===== config.mk =====
export PLATFORM = asap7
export DESIGN_NAME = dvfs_sequencer
export DESIGN_NICKNAME = d
export VERILOG_FILES = /design/src/rtl/dvfs_sequencer.sv
export SDC_FILE = /design/constraint.sdc
export NUM_CORES = 1
export LEC_CHECK = 0
export BUFFER_PORTS_ARGS = -buffer_cell BUFx2_ASAP7_75t_R
export CAP_MARGIN = 10
export CORE_ASPECT_RATIO = 2
export CORE_MARGIN = 1
export CORE_UTILIZATION = 40
export CORNER = BC
export CTS_BUF_LIST = BUFx8_ASAP7_75t_R BUFx16f_ASAP7_75t_R
export DETAILED_ROUTE_END_ITERATION = 7
export PLACE_DENSITY = 0.61
export REMOVE_ABC_BUFFERS = 1
export SLEW_MARGIN = 20
export SYNTH_ARGS = -nofsm -noshare
export SYNTH_HDL_FRONTEND = slang
export SYNTH_SLANG_ARGS = --single-unit
export TNS_END_PERCENT = 50

===== constraint.sdc =====
# times in ps, capacitances in fF
create_clock -name clk -period 340 [get_ports clk]
set_input_delay 34 -clock clk [delete_from_list [all_inputs] [get_ports clk]]
set_output_delay 34 -clock clk [all_outputs]
set_load 3 [all_outputs]

===== src/rtl/dvfs_sequencer.sv =====
// DVFS step sequencer: moves the operating point one level at a time,
// raising voltage before frequency and lowering frequency before voltage.
module dvfs_sequencer #(
    parameter int RESET_LEVEL = 2,
    parameter int SETTLE_CYC  = 64,
    parameter int TIMEOUT_CYC = 1024
) (
    input  logic       clk,
    input  logic       rst,
    input  logic [2:0] target_level,
    input  logic       temp_trip,
    input  logic       vreg_ack,
    input  logic       pll_lock,
    output logic [2:0] volt_level,
    output logic       vreg_req,
    output logic [2:0] freq_level,
    output logic       pll_req,
    output logic [2:0] cur_level,
    output logic       busy,
    output logic       fault
);

    typedef enum logic [2:0] {
        IDLE,
        V_UP,
        F_UP,
        F_DN,
        V_DN,
        SETTLE
    } state_e;

    localparam logic [2:0]  RST_LVL  = 3'(RESET_LEVEL);
    localparam logic [15:0] TO_LIM   = 16'(TIMEOUT_CYC);
    localparam logic [15:0] SET_LAST =
        (SETTLE_CYC > 1) ? 16'(SETTLE_CYC - 1) : 16'd0;

    state_e      state_q, state_d;
    logic [2:0]  cur_q, cur_d;
    logic [2:0]  volt_q, volt_d;
    logic [2:0]  freq_q, freq_d;
    logic        vreq_q, vreq_d;
    logic        preq_q, preq_d;
    logic        fault_q, fault_d;
    logic [15:0] wait_q, wait_d;
    logic [15:0] settle_q, settle_d;

    logic [2:0]  eff_tgt;
    logic [2:0]  lvl_up;
    logic [2:0]  lvl_dn;
    logic [15:0] wait_inc;
    logic        waiting;
    logic        got;

    assign eff_tgt  = temp_trip ? 3'd0 : target_level;
    assign lvl_up   = (cur_q == 3'd7) ? 3'd7 : cur_q + 3'd1;
    assign lvl_dn   = (cur_q == 3'd0) ? 3'd0 : cur_q - 3'd1;
    assign wait_inc = wait_q + 16'd1;

    always_comb begin
        state_d  = state_q;
        cur_d    = cur_q;
        volt_d   = volt_q;
        freq_d   = freq_q;
        vreq_d   = vreq_q;
        preq_d   = preq_q;
        fault_d  = fault_q;
        wait_d   = wait_q;
        settle_d = settle_q;
        waiting  = 1'b0;
        got      = 1'b0;

        unique case (state_q)
            IDLE: begin
                if (eff_tgt > cur_q && !fault_q) begin
                    state_d = V_UP;
                    volt_d  = lvl_up;
                    vreq_d  = 1'b1;
                    wait_d  = '0;
                end else if (eff_tgt < cur_q) begin
                    state_d = F_DN;
                    freq_d  = lvl_dn;
                    preq_d  = 1'b1;
                    wait_d  = '0;
                end
            end
            V_UP: begin
                waiting = 1'b1;
                got     = vreg_ack;
                if (vreg_ack) begin
                    vreq_d  = 1'b0;
                    freq_d  = lvl_up;
                    preq_d  = 1'b1;
                    wait_d  = '0;
                    state_d = F_UP;
                end
            end
            F_UP: begin
                waiting = 1'b1;
                got     = pll_lock;
                if (pll_lock) begin
                    preq_d   = 1'b0;
                    cur_d    = lvl_up;
                    settle_d = '0;
                    state_d  = SETTLE;
                end
            end
            F_DN: begin
                waiting = 1'b1;
                got     = pll_lock;
                if (pll_lock) begin
                    preq_d  = 1'b0;
                    cur_d   = lvl_dn;
                    volt_d  = lvl_dn;
                    vreq_d  = 1'b1;
                    wait_d  = '0;
                    state_d = V_DN;
                end
            end
            V_DN: begin
                waiting = 1'b1;
                got     = vreg_ack;
                if (vreg_ack) begin
                    vreq_d   = 1'b0;
                    settle_d = '0;
                    state_d  = SETTLE;
                end
            end
            SETTLE: begin
                if (settle_q == SET_LAST) begin
                    state_d = IDLE;
                end else begin
                    settle_d = settle_q + 16'd1;
                end
            end
            default: state_d = IDLE;
        endcase

        // A stuck handshake drops both requests and pulls the PLL back
        // to the committed level; voltage stays where it is (safe side).
        if (waiting && !got) begin
            if (wait_inc == TO_LIM) begin
                vreq_d  = 1'b0;
                preq_d  = 1'b0;
                freq_d  = cur_q;
                fault_d = 1'b1;
                state_d = IDLE;
            end else begin
                wait_d = wait_inc;
            end
        end
    end

    always_ff @(posedge clk) begin
        if (rst) begin
            state_q  <= IDLE;
            cur_q    <= RST_LVL;
            volt_q   <= RST_LVL;
            freq_q   <= RST_LVL;
            vreq_q   <= 1'b0;
            preq_q   <= 1'b0;
            fault_q  <= 1'b0;
            wait_q   <= '0;
            settle_q <= '0;
        end else begin
            state_q  <= state_d;
            cur_q    <= cur_d;
            volt_q   <= volt_d;
            freq_q   <= freq_d;
            vreq_q   <= vreq_d;
            preq_q   <= preq_d;
            fault_q  <= fault_d;
            wait_q   <= wait_d;
            settle_q <= settle_d;
        end
    end

    assign volt_level = volt_q;
    assign vreg_req   = vreq_q;
    assign freq_level = freq_q;
    assign pll_req    = preq_q;
    assign cur_level  = cur_q;
    assign busy       = (state_q != IDLE);
    assign fault      = fault_q;

endmodule


===== asap7_excerpts/config.mk =====
# Some lines of asap7/config.mk
# The design's config.mk overrides what is set with ?=.
export DONT_USE_CELLS          = *x1p*_ASAP7* *xp*_ASAP7*
export DONT_USE_CELLS          += SDF* ICG*
export IO_PLACER_H             ?= M4
export IO_PLACER_V             ?= M5
export PLACE_DENSITY ?= 0.60
export MIN_ROUTING_LAYER       ?= M2
export MIN_CLK_ROUTING_LAYER   ?= M4
export MAX_ROUTING_LAYER       ?= M7

===== asap7_excerpts/tech.lef =====
# Some lines of asap7/lef/asap7_tech_1x_201209.lef
LAYER M2
  TYPE ROUTING ;
  DIRECTION HORIZONTAL ;
  WIDTH 0.018 ;
  PITCH 0.045 0.036 ;
END M2
LAYER M3
  TYPE ROUTING ;
  DIRECTION VERTICAL ;
  PITCH 0.036 ;
  WIDTH 0.018 ;
END M3
LAYER M4
  TYPE ROUTING ;
  DIRECTION HORIZONTAL ;
  PITCH 0.048 ;
  WIDTH 0.024 ;
END M4
LAYER M5
  TYPE ROUTING ;
  DIRECTION VERTICAL ;
  PITCH 0.048 ;
  WIDTH 0.024 ;
END M5
LAYER M6
  TYPE ROUTING ;
  DIRECTION HORIZONTAL ;
  PITCH 0.064 ;
  WIDTH 0.032 ;
END M6
LAYER M7
  TYPE ROUTING ;
  DIRECTION VERTICAL ;
  PITCH 0.064 ;
  WIDTH 0.032 ;
  TYPE ROUTING ;
  DIRECTION VERTICAL ;
END M7
# Some lines of asap7/lef/asap7sc7p5t_28_R_1x_220121a.lef
SITE asap7sc7p5t
  CLASS CORE ;
  SIZE 0.054 BY 0.270 ;
END asap7sc7p5t

===== asap7_excerpts/setRC.tcl =====
# Some lines of asap7/setRC.tcl
# kohm/um and fF/um, for estimates until the routed wires are extracted.
set_layer_rc -layer M2 -resistance 4.62311E-02 -capacitance 1.84542E-01
set_layer_rc -layer M3 -resistance 3.63251E-02 -capacitance 1.53955E-01
set_layer_rc -layer M4 -resistance 2.03083E-02 -capacitance 1.89434E-01
set_layer_rc -layer M5 -resistance 1.93005E-02 -capacitance 1.71593E-01
set_layer_rc -layer M6 -resistance 1.18619E-02 -capacitance 1.76146E-01
set_layer_rc -layer M7 -resistance 1.25311E-02 -capacitance 1.47030E-01
set_wire_rc -signal -resistance 3.23151E-02 -capacitance 1.73323E-01
set_wire_rc -clock -resistance 5.13971E-02 -capacitance 1.44549E-01

===== asap7_excerpts/cells.lib =====
/* An excerpt, not the whole library; the values are those that the flow read. Cells: for some kinds
   of gate, the type with the most instances after synthesis (run 1). It also covers part of the
   worst setup path after synthesis (run 1). Delay tables are given for some arcs of that path, cut
   to the rows and columns near its slews and loads. Further tables are examples, with their first
   few index points only. All files have the units and conditions of the first. Everything else is
   left out. */
/* asap7/lib/NLDM/asap7sc7p5t_AO_RVT_FF_nldm_211120.lib.gz */
library (asap7sc7p5t_AO_RVT_FF_nldm_211120) {
  delay_model : table_lookup;
  capacitive_load_unit (1,ff);
  leakage_power_unit : "1pW";
  time_unit : "1ps";
  voltage_unit : "1V";
  nom_temperature : 0;
  nom_voltage : 0.77;
  operating_conditions (PVT_0P77V_0C) {
    process : 1;
    temperature : 0;
    voltage : 0.77;
  }
  lu_table_template (delay_template_7x7_x1) {
    variable_1 : input_net_transition;
    variable_2 : total_output_net_capacitance;
  }
  cell (AOI21x1_ASAP7_75t_R) {
    area : 0.11664;
    pin (Y) {
      direction : output;
      function : "(!A1 * !B) + (!A2 * !B)";
      max_capacitance : 23.04;
      timing () {
        related_pin : "A2";
        timing_sense : negative_unate;
        timing_type : combinational;
        cell_fall (delay_template_7x7_x1) {
          index_1 ("20, 40, 80");
          index_2 ("1.44, 2.88");
          values ( \
            "10.0469, 13.3079", \
            "12.2812, 16.0728", \
            "15.0858, 19.9442" \
          );
        }
      }
    }
    pin (A1) {
      direction : input;
      capacitance : 1.23979;
    }
    pin (A2) {
      direction : input;
      capacitance : 1.08977;
    }
    pin (B) {
      direction : input;
      capacitance : 1.24162;
    }
  }
}
/* asap7/lib/NLDM/asap7sc7p5t_INVBUF_RVT_FF_nldm_220122.lib.gz */
library (asap7sc7p5t_INVBUF_RVT_FF_nldm_211120) {
  lu_table_template (delay_template_7x7_x1) {
    variable_1 : input_net_transition;
    variable_2 : total_output_net_capacitance;
  }
  cell (INVx1_ASAP7_75t_R) {
    area : 0.04374;
    leakage_power () {
      value : 32.6162;
    }
    pin (Y) {
      direction : output;
      function : "!A";
      max_capacitance : 46.08;
    }
    pin (A) {
      direction : input;
      capacitance : 0.683716;
    }
  }
  cell (INVx3_ASAP7_75t_R) {
    area : 0.0729;
    pin (Y) {
      direction : output;
      function : "!A";
      max_capacitance : 92.16;
      timing () {
        related_pin : "A";
        timing_sense : negative_unate;
        timing_type : combinational;
        cell_rise (delay_template_7x7_x1) {
          index_1 ("10, 20");
          index_2 ("1.44, 2.88, 5.76, 11.52");
          values ( \
            "5.52383, 7.24391, 9.95335, 15.153", \
            "7.22276, 9.47072, 13.0249, 18.538" \
          );
        }
      }
    }
    pin (A) {
      direction : input;
      capacitance : 1.95945;
    }
  }
}
/* asap7/lib/NLDM/asap7sc7p5t_SIMPLE_RVT_FF_nldm_211120.lib.gz */
library (asap7sc7p5t_SIMPLE_RVT_FF_nldm_250407) {
  lu_table_template (delay_template_7x7) {
    variable_1 : input_net_transition;
    variable_2 : total_output_net_capacitance;
  }
  power_lut_template (power_template_7x7) {
    variable_1 : input_transition_time;
    variable_2 : total_output_net_capacitance;
  }
  cell (AND2x2_ASAP7_75t_R) {
    area : 0.08748;
    pin (Y) {
      direction : output;
      function : "(A * B)";
      max_capacitance : 92.16;
      timing () {
        related_pin : "B";
        timing_sense : positive_unate;
        timing_type : combinational;
        cell_rise (delay_template_7x7) {
          index_1 ("5, 10");
          index_2 ("1.44, 2.88, 5.76");
          values ( \
            "14.5526, 17.064, 21.3821", \
            "16.0074, 18.5079, 22.8394" \
          );
        }
      }
    }
    pin (A) {
      direction : input;
      capacitance : 0.565527;
    }
    pin (B) {
      direction : input;
      capacitance : 0.577011;
    }
  }
  cell (AND3x1_ASAP7_75t_R) {
    area : 0.08748;
    cell_leakage_power : 64.4823;
    leakage_power () {
      value : 64.4823;
    }
    pin (Y) {
      direction : output;
      function : "(A * B * C)";
      max_capacitance : 46.08;
      internal_power () {
        related_pin : "C";
        rise_power (power_template_7x7) {
          index_1 ("5, 10");
          index_2 ("0.72, 1.44");
          values ( \
            "0.362125, 0.371959", \
            "0.351447, 0.361175" \
          );
        }
      }
    }
    pin (A) {
      direction : input;
      capacitance : 0.653322;
    }
    pin (B) {
      direction : input;
      capacitance : 0.612447;
    }
    pin (C) {
      direction : input;
      capacitance : 0.645417;
    }
  }
  cell (NOR2x1_ASAP7_75t_R) {
    area : 0.08748;
    cell_leakage_power : 45.8729;
    leakage_power () {
      value : 45.8729;
    }
    pin (Y) {
      direction : output;
      function : "(!A * !B)";
      max_capacitance : 46.08;
    }
    pin (A) {
      direction : input;
      capacitance : 1.08944;
    }
    pin (B) {
      direction : input;
      capacitance : 1.10419;
    }
  }
  cell (OR5x1_ASAP7_75t_R) {
    area : 0.11664;
    pin (Y) {
      direction : output;
      function : "(A) + (B) + (C) + (D) + (E)";
      max_capacitance : 46.08;
      timing () {
        related_pin : "E";
        timing_sense : positive_unate;
        timing_type : combinational;
        cell_fall (delay_template_7x7) {
          index_1 ("10, 20, 40, 80");
          index_2 ("1.44, 2.88");
          values ( \
            "35.5111, 40.6736", \
            "36.968, 42.1233", \
            "39.3605, 44.5211", \
            "42.4702, 47.7857" \
          );
        }
      }
    }
    pin (A) {
      direction : input;
      capacitance : 0.56734;
    }
    pin (B) {
      direction : input;
      capacitance : 0.522478;
    }
    pin (C) {
      direction : input;
      capacitance : 0.520474;
    }
    pin (D) {
      direction : input;
      capacitance : 0.52088;
    }
    pin (E) {
      direction : input;
      capacitance : 0.561649;
    }
  }
}
/* asap7/lib/NLDM/asap7sc7p5t_SEQ_RVT_FF_nldm_220123.lib */
library (asap7sc7p5t_SEQ_RVT_FF_nldm_220123) {
  lu_table_template (delay_template_7x7) {
    variable_1 : input_net_transition;
    variable_2 : total_output_net_capacitance;
  }
  power_lut_template (passive_power_template_7x1) {
    variable_1 : input_transition_time;
  }
  cell (DFFHQNx1_ASAP7_75t_R) {
    area : 0.2916;
    leakage_power () {
      value : 150.698;
    }
    pin (QN) {
      direction : output;
      function : "IQN";
      max_capacitance : 46.08;
      timing () {
        related_pin : "CLK";
        timing_sense : non_unate;
        timing_type : rising_edge;
        cell_fall (delay_template_7x7) {
          index_1 ("5, 10");
          index_2 ("0.72, 1.44, 2.88");
          values ( \
            "32.221, 35.789, 41.5655", \
            "33.746, 37.3171, 43.095" \
          );
        }
      }
    }
    pin (CLK) {
      direction : input;
      capacitance : 0.52201;
      internal_power () {
        when : "(!D * !QN)";
        fall_power (passive_power_template_7x1) {
          index_1 ("5, 10");
          values ( \
            "0.729938, 0.724046" \
          );
        }
      }
    }
    pin (D) {
      direction : input;
      capacitance : 0.62135;
    }
    ff (IQN,IQNN) {
      clocked_on : "CLK";
      next_state : "!D";
    }
  }
}

# The excerpt's cells in the synthesized netlist (run 1)
# synth_cell_usage
cell_type	n	area_um2
DFFHQNx1	47	13.705
INVx1	31	1.356
AND3x1	26	2.274
NOR2x1	23	2.012
AND2x2	16	1.400
AOI21x1	6	0.700
OR5x1	2	0.233
INVx3	1	0.073
other types (31)	180	19.537
total	332	41.291

# Worst setup path after synthesis (run 1), arc by arc
# OpenSTA, ideal clock, no wires.
# synth_path_start
path_type	flip-flop to flip-flop
launch_clk_at_ps	0.0
# synth_path_arcs
cell_type	pins	edge_in_out	input_transition_ps	fanout	output_load_fF	cell_delay_ps
DFFHQNx1	CLK to QN	rise to fall	0.0	1	0.69	30.6
BUFx3	A to Y	fall to fall	12.7	10	7.75	20.6
INVx3	A to Y	fall to rise	16.0	7	4.68	10.6
AND3x1	B to Y	rise to rise	13.3	1	0.58	17.8
BUFx2	A to Y	rise to rise	8.6	7	6.10	20.8
AOI21x1	A2 to Y	rise to fall	21.0	3	2.33	12.2
OR2x2	A to Y	fall to fall	17.6	1	0.58	18.0
BUFx2	A to Y	fall to fall	6.0	10	7.09	21.3
OR5x1	E to Y	fall to fall	20.5	3	2.76	41.7
XOR2x2	B to Y	fall to rise	22.2	1	0.58	27.3
AND2x2	B to Y	rise to rise	6.7	1	0.62	13.6
# synth_capture
arrival_time_ps	234.6
t_required_ps	325.0
path_slack_ps	90.4

==> results of run 1 <==
## power groups by stage
stage          Sequential (mW)  Clock (mW)  Combinational (mW)
2_1_floorplan            0.283           0               0.241
3_3_place_gp             0.283           0               0.297
3_5_place_dp             0.284           0               0.298
4_1_cts                  0.277       0.166               0.299
5_1_grt                  0.278       0.171               0.312
6_report                 0.277       0.165               0.298
## Yosys cell counts, drive strengths merged (2+ instances only)
cell type | instances | area share [%]
AO21 | 17 | 3.6
OR5 | 2 | 0.56
AND4 | 6 | 1.5
OA21 | 18 | 4.4
NOR2 | 23 | 4.9
AOI21 | 6 | 1.7
AND2 | 16 | 3.4
OAI21 | 12 | 3.4
BUF | 16 | 3.1
AO22 | 2 | 0.64
AO221 | 3 | 1.1
AOI211 | 3 | 1.3
XNOR2 | 5 | 2.0
AND5 | 2 | 0.56
XOR2 | 10 | 3.9
INV | 32 | 3.5
AO32 | 10 | 2.8
DFFHQN | 47 | 33
OR2 | 10 | 2.1
OR3 | 22 | 5.0
OR4 | 9 | 2.3
AND3 | 26 | 5.5
AOI221 | 2 | 0.99
NAND2 | 18 | 3.8
OA211 | 9 | 2.5
## worst paths after layout
check             slack, ps             startpoint  depth (start not counted)                       end
hold / removal           24                    rst                          2     wait_q[13]$_SDFF_PP0_
setup reg to reg         77  state_q[2]$_SDFF_PP0_                          7  settle_q[9]$_SDFFE_PP0P_
setup / recovery         77  state_q[2]$_SDFF_PP0_                          7  settle_q[9]$_SDFFE_PP0P_
hold reg to reg          42     pll_req$_SDFF_PP0_                          1        pll_req$_SDFF_PP0_
## sequential cells by signal, indices dropped and copies added, names as in the netlist
name,flops
pll_req,1
wait_q,16
freq_level,3
state_q,3
settle_q,16
fault,1
vreg_req,1
cur_level,3
volt_level,3
## stage by stage
step | worst slack (ps) | std cells | total power [mW] | hold slack [ps] | util, %
after floorplan | 89.1 | 316 | 0.524 | 29.3 | -
after global placement | 77.2 | 442 | 0.580 | 42.2 | 44.7
after detailed placement | 73.4 | 442 | 0.582 | 42.0 | 44.7
after CTS | 78.7 | 450 | 0.742 | 25.6 | 45.9
after global routing | 70.1 | 450 | 0.761 | 25.7 | 45.9
final | 76.8 | 450 | 0.739 | 24.2 | 45.9
## routing by layer
layer,share of wire (%),up-vias
M1,-,1197
M2,31,1649
M6,0,0
M3,62,113
M5,3.2,0
M4,3.5,23
M7,0,-
## cells in the final DEF, fill, tap and decap left out, types with 2 or more instances in the layout
master	Yosys	final
BUFx8	0	7
OR3x4	2	2
AO32x1	10	10
NAND2x1	18	18
AOI21x1	6	6
DFFHQNx1	47	47
OAI21x1	12	12
AOI211x1	3	3
OA21x2	18	18
AO22x1	2	2
AO21x1	17	17
AND5x1	2	2
XOR2x2	10	10
AOI221x1	2	2
OR5x1	2	2
OR3x2	3	3
AO221x1	3	3
OR4x1	8	8
OR3x1	17	17
XNOR2x2	4	4
NOR2x1	23	23
BUFx3	2	2
INVx1	31	32
OA211x2	9	9
OR2x2	10	10
AND4x1	5	5
AND3x1	26	26
BUFx2	13	20
AND2x2	16	16
## final cells by class
class / count / area (um^2) / share of cell area, %
Multi-Input combinational cell: 237 / 24.9 / 54.2
Sequential cell: 47 / 13.7 / 29.8
Tap cell: 104 / 3.03 / 6.60
Timing Repair Buffer: 22 / 1.63 / 3.55
Inverter: 32 / 1.43 / 3.11
Clock buffer: 7 / 1.22 / 2.66
Clock inverter: 1 / 0.0437 / 0.0952
## logic make-up after synthesis
family                 count (synthesis)
AND/OR/NAND/NOR                      136
AO/OA/AOI/OAI                         86
buffers and inverters                 48
flip-flops                            47
XOR/XNOR                              15
==> results.md, run 1 <==
Synth:
- The total number of yosys warnings is 1.
- Summing the areas of all compound-gate instances in the mapped netlist gives 24.0% of the synthesized area.
- Among all flip-flop cells after synthesis, the most frequent one is DFFHQNx1.
- The per-instance average area after synthesis is 0.124 um^2.
- The share of synthesized area occupied by flip-flops and latches is 33.2%.
- The total of flip-flops plus latches after synthesis is 47.
- The mapped netlist covers 41.3 um^2.
- The share of synthesized flip-flops with an asynchronous set or reset is 0%.
- The number of distinct standard cells referenced by the synthesized netlist is 39.
- Synthesis handed over a netlist of 332 instances.
- The fraction of synthesized cell area in xor and xnor cells is 5.86%.
- After Yosys synthesis, full adders, half adders and majority gates account for 0% of the synthesized area.
- Of the total synthesized cell area, the portion taken by AND, OR, NAND and NOR gates is 30.4%.
- By area, the combinational part of the netlist is dominated by simple AND/OR/NAND/NOR gates.

Setup path:
- The endpoint kind of the worst setup timing path is a register.
- The critical path in this run is classified as reg -> reg.
- In this run the worst path has a maximum fanout of 11.
- On the worst path, the slowest cell contributes a delay of 61 ps.
- The critical path goes through INVx1 -> OA211x2 -> AOI21x1 -> OR2x2 -> OR5x1 -> XOR2x2 -> AND2x2.
- STA classifies the critical path startpoint as a register.
- The critical path's slowest cell is DFFHQNx1.
- The worst endpoint required time is 371 ps.
- The buffering stage count on the worst path with inverters included is 1.
- The arrival time at the worst endpoint is 295 ps.
- The family of cells with the greatest summed delay on the critical path is simple AND/OR/NAND/NOR gates.

CTS:
- The buffer cell driving the clock tree root is BUFx8.
- After clock tree synthesis, the clock-pin slew on the worst setup and hold paths is 13 ps.
- The total of hold buffers inserted after clock tree synthesis is 0.
- The number of buffers inserted to repair setup after CTS is 0.
- The count of clock tree sinks is 47.
- The H-tree generated during clock tree synthesis spans 2 levels.
- The longest clock path from root to sink contains 2 buffers.
- Buffers inserted during clock tree synthesis total 5.
- The number of cells upsized or downsized after cts is 0.
- The TritonCTS clock tree is done.
- The later pin in the worst-skew pair is clocked with a latency of 37 ps.

Die:
- The effective utilization at floorplan is 41.3%.
- The die area is 150 um^2.
- The number of top-level pins is 21.
- The width of the die is 9.18 um.
- The core region area is 100 um^2.
- The y dimension of the die is 16.4 um.
- The number of rows in the core area is 52.

Detailed routing:
- In the routed layout, each cell is associated on average with a via count of 6.63.
- The sum of M3 wire segment lengths after detailed routing is 521 um.
- For this block, the routed nets add up to 837 um of wire.
- The routed length per instance is 1.86 um.
- The routed layout has 2982 vias.
- After detailed routing, the wire length on M2 is 259 um.
- After detailed routing, the M4 layer carries 29 um of wire.
- The count of nets left with antenna violations once routing finished came out at 0.
- The detailed router finished its first iteration with 49 violations.
- The count of TritonRoute iterations in the first routing pass is 5.
- The detailed-route DRC error count is 0.

Timing:
- The clock skew is 1.89 ps.
- The count of pins over their slew limit was 0.
- The worst path uses 77.4% of the clock period.
- The remaining max-slew budget at the tightest pin is 57.0%.
- The sum of negative setup slack is 0 ps.
- Static timing analysis puts the maximum clock frequency at 3.80 GHz.
- The number of hold violations in the final report came to 0.
- At the pin with the least slew margin, the transition time is 137 ps.
- The setup violation total in the final timing report is 0.
- Setup repair after global routing left no endpoint under its margin.
- The post-layout minimum cycle time is 263 ps.

Layout:
- The number of antenna diodes in the final layout is 0.
- In the final layout, the share of cells above drive strength 1 is 30.6%.
- Compared with the post-synthesis result, the final layout area differs by 11.3%.
- The number of nets in the finished design is 353.
- The layout filler cell count is 564.
- The post-layout instance area is 46.0 um^2.

GRT:
- Global routing finished with a remaining overflow of 0.
- Global routing consumed, on the M2 layer, 11.2% of the routing resources.
- The largest net degree at the start of global routing is 29.
- The via count of the first global-routing pass is 2855.
- The global-route layer with the greatest usage is M3.
- For this run, the total global-route usage over all layers was measured as 6.97%.
- For this run, global-route usage on M3 was measured as 18.3%.
- The global-route wire length before repair is 1.33 mm.
- For this run, global-route usage on M4 was measured as 1.20%.

Placement:
- The HPWL after detailed placement is 652 um.
- Summing all placed instances gives a cell area of 44.7 um^2.
- The weighted congestion at the end of routability-driven global placement is 0.542.
- Input and output buffers added on the ports amount to 20.

Power and ir drop:
- Dividing total power by cell area gives a power density of 16100 mW/mm^2.
- Net switching is 36.5% of the power.
- The sequential share of power is 37.4%.
- The share of power burned in the clock network is 22.3%.
- The internal power contribution is 0.469 mW.
- VDD sags by at most 3.85 mV.
- The reported leakage power is 28.2 nW.
- The net switching component of the power is 0.270 mW.
- The power share of the combinational group is 40.3%.

Worst hold path:
- The path category of the worst min-delay check is in -> reg.

Job:
- The max-cap violation count is 0.

Status:
- The flow ran to the end, and the final reports show no timing, DRC or antenna violations.
No activity file was read; power rests on OpenSTA's default activity.
==> run 2, diff against run 1 <==
- ABC_AREA: default -> 1
- PLACE_DENSITY: 0.61 -> 0.62
- clock period: 340 -> 220 ps (I/O delays scaled with it)
==> results.md, run 2 <==
Synth:
- The cell count after synthesis is 426 (+28%).
- The adder-cell area share of the yosys netlist is 0% (unchanged).
- The dominant register cell in the synthesized netlist is DFFHQNx1.
- The most frequent cell after synthesis is INVx1.
- The share of synthesized area occupied by flip-flops and latches is 27.1% (-6.1 points).
- The share of synthesized flip-flops with an asynchronous set or reset was 0% (unchanged).
- The number of distinct standard cells referenced by the synthesized netlist is 30 (-23%).
- After synthesis, the largest family of logic cells by area is simple AND/OR/NAND/NOR gates.
- The total of flip-flops plus latches after synthesis is 47 (unchanged).
- The fraction of synthesized cell area in xor and xnor cells is 4.78% (-1.1 points).
- The area fraction in compound gates after synthesis is 24.1% (+0.039 points).
- The cell area after synthesis was 50.6 um^2 (+23%).
- The top cell type's share of synthesized area is 27.1% (-6.1 points).
- The total number of yosys warnings is 1 (unchanged).
- Sorting the synthesized cells by how often they occur yields INVx1 (57), NOR2x1 (56), AOI21x1 (47), DFFHQNx1 (47), NAND2x1 (42).
- The cell type with the highest aggregate area in the netlist is DFFHQNx1.
- The simple logic cell fraction of the synthesized area is 35.0% (+4.6 points).
- The per-instance average area after synthesis came to 0.119 um^2 (-4.5%).
- By area the synthesized netlist is led by DFFHQNx1 (27%), AOI21x1 (11%), NOR2x1 (9.7%).

Detailed routing:
- The overall routed net length is 950 um (+14%).
- The routed length per instance came to 1.52 um (-19%).
- The count of TritonRoute iterations in the first routing pass is 2 (-3).
- The detail-routed via count per cell is 5.62 (-15%).
- The detailed-route DRC error count was 0 (unchanged).
- The initial DRC count is 34 (-31%).
- The count of vias placed by the detailed router is 3523 (+18%).
- The final antenna-violating net count is 0 (unchanged).

GRT:
- The leftover overflow at the end of global routing is 0 (unchanged).
- The M4 track demand over resource is 1.10% (-0.10 points).
- The routing usage on M2 came to 11.6% (+0.39 points).
- The overall global routing resource usage is 6.96% (-0.012 points).
- In this run the most used layer during global routing was M3.
- The global-route wire length before repair came to 1.60 mm (+21%).
- The M3 layer usage reported by global route came to 18.4% (+0.020 points).
- The via count of the first global-routing pass is 3678 (+29%).
- The largest net degree at the start of global routing is 23 (-21%).

Layout:
- In the final layout, the registers with the most flip-flops are settle_q x16, wait_q x16.
- The share of cells above drive strength 1 is 36.6% (+6.0 points).
- The number of nets in the finished design was 519 (+47%).
- The number of cells in the finished layout apart from fillers was 627 (+39%).
- The library cells used most frequently in the layout, excluding fill and tap cells, are BUFx3 (67), INVx1 (56), NOR2x1 (55).
- The diode insertion count for antenna repair was 0 (unchanged).
- The area added between synthesis and finish is 21.7%.
- Leaving out fill and tap cells, the most frequent cell in the layout is BUFx3.

CTS:
- TritonCTS built the clock tree.
- The count of clock tree sinks is 47 (unchanged).
- The number of buffers created by CTS came to 5 (unchanged).
- The buffer cell driving the clock tree root is BUFx8.
- The total of hold buffers inserted after clock tree synthesis is 0 (unchanged).
- The H-tree depth is 2 (unchanged).
- The clock tree buffer depth came to 2 (unchanged).
- The clock transition time at the flip-flop clock pins of the worst setup and hold paths is 14 ps (about the same).
- The source-to-sink clock delay at the later pin of the worst-skew pair is 38 ps (about the same).

Power and ir drop:
- The internal power contribution is 1.21 mW (+160%).
- The net switching component of the power is 1.01 mW (+270%).
- The power share of the combinational group came to 63.8% (+24 points).
- The largest vdd supply drop is 5.90 mV (+53%).
- The power density over the cells is 36000 mW/mm^2 (+120%).
- The proportion of total power due to net switching came to 45.5% (+8.9 points).
- The reported leakage power is 41.6 nW (+48%).
- The overall power was 2.22 mW (+200%).
- The share of power burned in the clock network is 10.7% (-12 points).
- The sequential share of power is 25.5% (-12 points).

Timing:
- The final hold slack is 10.9 ps (-13.4 ps).
- The number of hold violations in the final report is 0 (unchanged).
- The highest achievable clock rate is 4.54 GHz (+20%).
- Setup repair after global routing could not meet its margin everywhere.
- The final critical-path share of the clock period is 100% (+23 points).
- The setup violation total in the final timing report is 1 (+1).
- The clock skew is 2.52 ps (+0.624 ps).
- The final setup slack of the worst path is -0.139 ps (-76.9 ps).
- The count of pins over their slew limit was 0 (unchanged).
- The remaining max-slew budget at the tightest pin came to 78.4% (+21 points).
- The worst-margin pin slew was 69.2 ps (-68.3 ps).
- The post-layout minimum cycle time is 220 ps (-43.1 ps).

Status:
- The flow ran to the end, but the final reports show violations.
- The checks that failed: negative setup slack.

Setup path:
- The element type at the critical path start is a register.
- The most prevalent standard cell on the critical path is BUFx3.
- The worst setup path is captured at a register.
- The worst endpoint required time was 256 ps (-116 ps).
- The arrival time at the worst endpoint came to 256 ps (-39 ps).
- The kind of critical path is reg -> reg.
- The largest driver fanout on the critical path is 6 (-5).
- The highest cell delay on the worst timing path is 53 ps (-8 ps).
- The critical path's slowest cell is DFFHQNx1.
- Traced cell by cell, the critical path runs through AND2x4 -> NAND2x2 -> BUFx3 -> INVx1 -> AOI22x1 -> AND3x1 -> BUFx3 -> AOI21x1 -> OAI21x1 -> NOR2x2.

Job:
- The max-cap violation count is 0 (unchanged).

Die:
- The width of the die is 9.95 um (+8.4%).
- The y dimension of the die is 17.9 um (+9.4%).
- The number of top-level pins was 21 (unchanged).
- The number of rows in the core area is 58 (+12%).
- The effective utilization at floorplan was 41.0% (-0.27 points).
- The core region area is 123 um^2 (+23%).
- The die area is 178 um^2 (+19%).

Placement:
- The number of placed instances with taps included is 619 (+40%).
- The HPWL after detailed placement came to 784 um (+20%).
- The setup slack after placement is -2.43 ps (-75.8 ps).
- The weighted congestion at the end of routability-driven global placement came to 0.537 (-0.96%).
- The number of input and output port buffers inserted is 20 (unchanged).

Worst hold path:
- In this run the worst hold path is classified as in -> reg.
-- run 2: cell count changes after synthesis, sizes merged, moves of 6 or more --
cell | before | now
AND3 | 26 | 20
AO32 | 10 | 0
AOI21 | 6 | 47
INV | 32 | 64
NAND2 | 18 | 56
NOR2 | 23 | 71
OA211 | 9 | 0
OAI21 | 12 | 23
OR2 | 10 | 1
OR3 | 22 | 2
OR4 | 9 | 0
-- run 2: cell families (layout without fill, tap and decap cells) --
family,after synthesis,in the layout
xor+xnor,15,15
simple gates,176,176
compound gates,110,110
buf+inv,78,163
flops,47,47
-- run 2: layout make-up --
type	instances	area, um^2
clock buffers	6	1.05
clock inverters	1	0.0583
fillers	710	61.9
inverters	64	2.97
multi-input cells	301	32.4
flip-flops and latches	47	13.7
well taps	116	3.38
repair buffers	92	8.05
-- run 2: repair_timing --
action / CTS / global route
setup buffers: 0 / 1
endpoints found under the setup margin: 0 / 27
gates resized for setup: 0 / 2
-- run 2: critical path, delay by kind of cell (launching register included) --
family,cells,cell delay [ps]
AND/OR/NAND/NOR,4,72
buffers and inverters,3,49
flip-flops,1,53
AO/OA/AOI/OAI,3,40
-- run 2: per-stage QoR --
step / util, % / instance area, um^2 / TNS [ps]
after floorplan: - / 49.0 / -841
after global placement: 48.9 / 60.3 / -11.4
after detailed placement: 48.9 / 60.3 / -21.6
after CTS: 49.8 / 61.4 / 0
after global routing: 49.9 / 61.6 / -120
final: 49.9 / 61.6 / -0.139
-- run 2: final timing paths --
check                                                  end  slack [ps]  cells after the start                  startpoint
worst max-delay path                  wait_q[2]$_SDFF_PP0_        -0.1                     10       state_q[1]$_SDFF_PP0_
worst min-delay path             settle_q[12]$_SDFFE_PP0P_          11                      3                         rst
worst max register to register        wait_q[2]$_SDFF_PP0_        -0.1                     10       state_q[1]$_SDFF_PP0_
worst min register to register  volt_level[1]$_SDFFE_PP1P_          36                      1  volt_level[1]$_SDFFE_PP1P_
-- run 2: power by group through the flow --
stage | Sequential, mW | Clock [mW] | Combinational (mW)
2_1_floorplan | 0.613 | 0 | 0.995
3_3_place_gp | 0.578 | 0 | 1.41
3_5_place_dp | 0.579 | 0 | 1.42
4_1_cts | 0.568 | 0.242 | 1.42
5_1_grt | 0.572 | 0.249 | 1.47
6_report | 0.567 | 0.238 | 1.42
-- run 2: layer usage --
layer	share of wire, %	routed length (um)	vias up
M1	-	-	1519
M2	32	306	1926
M3	63	601	66
M4	2.6	25	12
M5	1.6	15	0
M6	0	0	0
M7	0	0	-
==> run 3, diff against run 2 <==
- ABC_AREA: 1 -> 0
- PLACE_DENSITY: 0.62 -> 0.63
==> results.md, run 3 (same netlist as run 1, synthesis figures left out) <==
Status:
- The run finished with clean final reports.

Power and ir drop:
- The reported leakage power is 35.8 nW (-14%).
- The overall power is 1.28 mW (-42%).
- The power density over the cells is 25000 mW/mm^2 (-31%).
- The largest vdd supply drop is 6.33 mV (+7.4%).

Timing:
- The post-layout minimum cycle time is 216 ps (-3.82 ps).
- The clock skew is 2.46 ps (-0.0633 ps).
- The remaining max-slew budget at the tightest pin is 67.9% (-10 points).
- The setup violation total in the final timing report is 0 (-1).
- The final critical-path share of the clock period is 98.3% (-1.7 points).
- The count of pins over their slew limit is 0 (unchanged).
- The worst-margin pin slew is 103 ps (+33.4 ps).
- The highest achievable clock rate is 4.62 GHz (+1.8%).
- The number of hold violations in the final report came to 0 (unchanged).
- Setup repair after global routing could not meet its margin everywhere.

Die:
- The effective utilization at floorplan came to 41.3% (+0.27 points).
- The y dimension of the die is 16.4 um (-8.6%).
- The die area is 150 um^2 (-16%).
- The number of rows in the core area is 52 (-10%).
- The core region area came to 100 um^2 (-19%).
- The width of the die is 9.18 um (-7.7%).
- The number of top-level pins is 21 (unchanged).

Setup path:
- The largest individual stage delay along the critical path comes from the cell DFFHQNx1.
- The endpoint identified for the worst register-to-register timing path is wait_q[15]$_SDFF_PP0_.
- The number of cells on the critical path is 7 (-3).
- The element type at the critical path start is a register.
- In this design, the critical path's most frequently occurring cell is OR3x2.
- In this run the critical register-to-register path is launched from wait_q[2]$_SDFF_PP0_.
- The critical path goes through OR4x2 -> OR3x2 -> OR3x2 -> OR5x1 -> XNOR2x1 -> OAI22x1 -> AND2x2.
- The setup slack on the worst flop-to-flop path is 4 ps (+4 ps).
- The highest cell delay on the worst timing path is 40 ps (-14 ps).
- The largest driver fanout on the critical path is 3 (-3).
- The family of cells with the greatest summed delay on the critical path is simple AND/OR/NAND/NOR gates.
- The kind of critical path is reg -> reg.
- The worst endpoint required time is 251 ps (-5 ps).
- The worst-case reg-to-reg path depth came to 7 (-3).
- The buffering stage count on the worst path with inverters included came to 0 (-3).
- STA classifies the critical path endpoint as a register.
- The arrival time at the worst endpoint is 247 ps (-9 ps).

Detailed routing:
- The detailed-route DRC error count is 0 (unchanged).
- The overall routed net length is 888 um (-6.5%).
- The count of TritonRoute iterations in the first routing pass is 4 (+2).
- The routed length per instance is 1.75 um (+16%).
- The detail-routed via count per cell was 6.25 (+11%).
- The final antenna-violating net count was 0 (unchanged).
- The initial DRC count came to 73 (+110%).
- The count of vias placed by the detailed router was 3171 (-10%).

Layout:
- The number of cells in the finished layout apart from fillers came to 507 (-19%).
- The number of nets in the finished design is 410 (-21%).
- Leaving out fill and tap cells, the most frequent cell in the layout is BUFx3.
- The diode insertion count for antenna repair came to 0 (unchanged).
- The area added between synthesis and finish is 24.2%.
- Leaving out fill and tap cells, the most frequent cells in the layout are BUFx3 (58), DFFHQNx1 (47), INVx1 (31).
- In the final layout, the registers with the most flip-flops are settle_q x16, wait_q x16.
- The share of cells above drive strength 1 is 41.2% (+4.6 points).

CTS:
- The count of clock tree sinks was 47 (unchanged).
- The buffer cell driving the clock tree root is BUFx8.
- The H-tree depth was 2 (unchanged).
- The clock tree buffer depth was 2 (unchanged).
- The clock transition time at the flip-flop clock pins of the worst setup and hold paths is 15 ps (about the same).
- TritonCTS built the clock tree.
- The number of buffers created by CTS was 5 (unchanged).
- The source-to-sink clock delay at the later pin of the worst-skew pair was 38 ps (about the same).

GRT:
- The overall global routing resource usage came to 7.48% (+0.53 points).
- The via count of the first global-routing pass came to 3226 (-12%).
- The global-route wire length before repair is 1.43 mm (-11%).
- The largest net degree at the start of global routing is 22 (-4.3%).
- The leftover overflow at the end of global routing is 0 (unchanged).

Worst hold path:
- The path category of the worst min-delay check is in -> reg.
- The hold path depth came to 3 (unchanged).
- The terminating pin of the worst hold path is wait_q[13]$_SDFF_PP0_.
- The startpoint of the tightest hold check path is rst.

Placement:
- The number of input and output port buffers inserted is 20 (unchanged).
- The weighted congestion at the end of routability-driven global placement was 0.546 (+1.8%).
- The HPWL after detailed placement is 721 um (-8.0%).
- The number of placed instances with taps included is 498 (-20%).

Job:
- The max-cap violation count is 0 (unchanged).
## run 3: changes by cell type in the layout (fill, tap and decap cells not counted), sizes merged, moves of 10 or more
cell	previous run	this run
AO32	0	10
AOI21	47	6
BUF	98	86
INV	65	33
NAND2	56	18
NOR2	71	23
OAI21	23	12
OR3	2	22
## run 3: per-layer routing
metal | vias to the layer above | track usage (%) | routed length, um
M7 | - | 0 | 0
M6 | 0 | 0 | 0
M5 | 0 | 2.40 | 31
M4 | 25 | 1.20 | 30
M3 | 113 | 20.6 | 567
M2 | 1722 | 11.1 | 258
M1 | 1311 | - | -
## run 3: worst max path at each step
stage	from	to
after floorplan	state_q[2]$_SDFF_PP0_	settle_q[9]$_SDFFE_PP0P_
after global placement	wait_q[2]$_SDFF_PP0_	wait_q[15]$_SDFF_PP0_
after detailed placement	wait_q[2]$_SDFF_PP0_	wait_q[15]$_SDFF_PP0_
after CTS	wait_q[3]$_SDFF_PP0_	wait_q[13]$_SDFF_PP0_
after global routing	wait_q[3]$_SDFF_PP0_	wait_q[13]$_SDFF_PP0_
final	wait_q[2]$_SDFF_PP0_	wait_q[15]$_SDFF_PP0_
## run 3: power breakdown
part | leakage (nW) | switching, mW | internal [mW]
Sequential | 7.61 | 0.0224 | 0.380
Combinational | 26.8 | 0.312 | 0.281
Clock | 1.32 | 0.118 | 0.168
## run 3: layout make-up
type                    instances  area (um^2)
clock inverters                 1        0.102
multi-input cells             237         25.0
well taps                     104         3.03
flip-flops and latches         47         13.7
repair buffers                 79         6.68
clock buffers                   7         1.37
fillers                       563         48.8
inverters                      32         1.43
## run 3: per-stage QoR
step | setup TNS (ps) | setup slack, ps | util (%) | hold slack, ps | cell area, um^2
CTS | 0 | 4.22 | 51.2 | 16.0 | 51.2
global placement | -13.2 | -7.42 | 49.6 | 41.4 | 49.6
global route | -0.496 | -0.496 | 51.2 | 16.6 | 51.3
floorplan | -337 | -30.9 | - | 17.3 | 40.0
finish | 0 | 3.68 | 51.2 | 15.1 | 51.3
detailed placement | -36.4 | -8.72 | 49.6 | 41.0 | 49.6
## run 3: worst register-to-register path, delay by kind of cell, from the launching register on
family	cells	stage delay, ps
flip-flops	1	40
AND/OR/NAND/NOR	5	141
AO/OA/AOI/OAI	1	11
XOR/XNOR	1	18
## run 3: timing repair
action / CTS / global route
resized for setup: 0 / 2
hold buffers: 0 / 0
pin swaps: 0 / 1
setup buffers: 1 / 0
endpoints found under the setup margin: 6 / 7
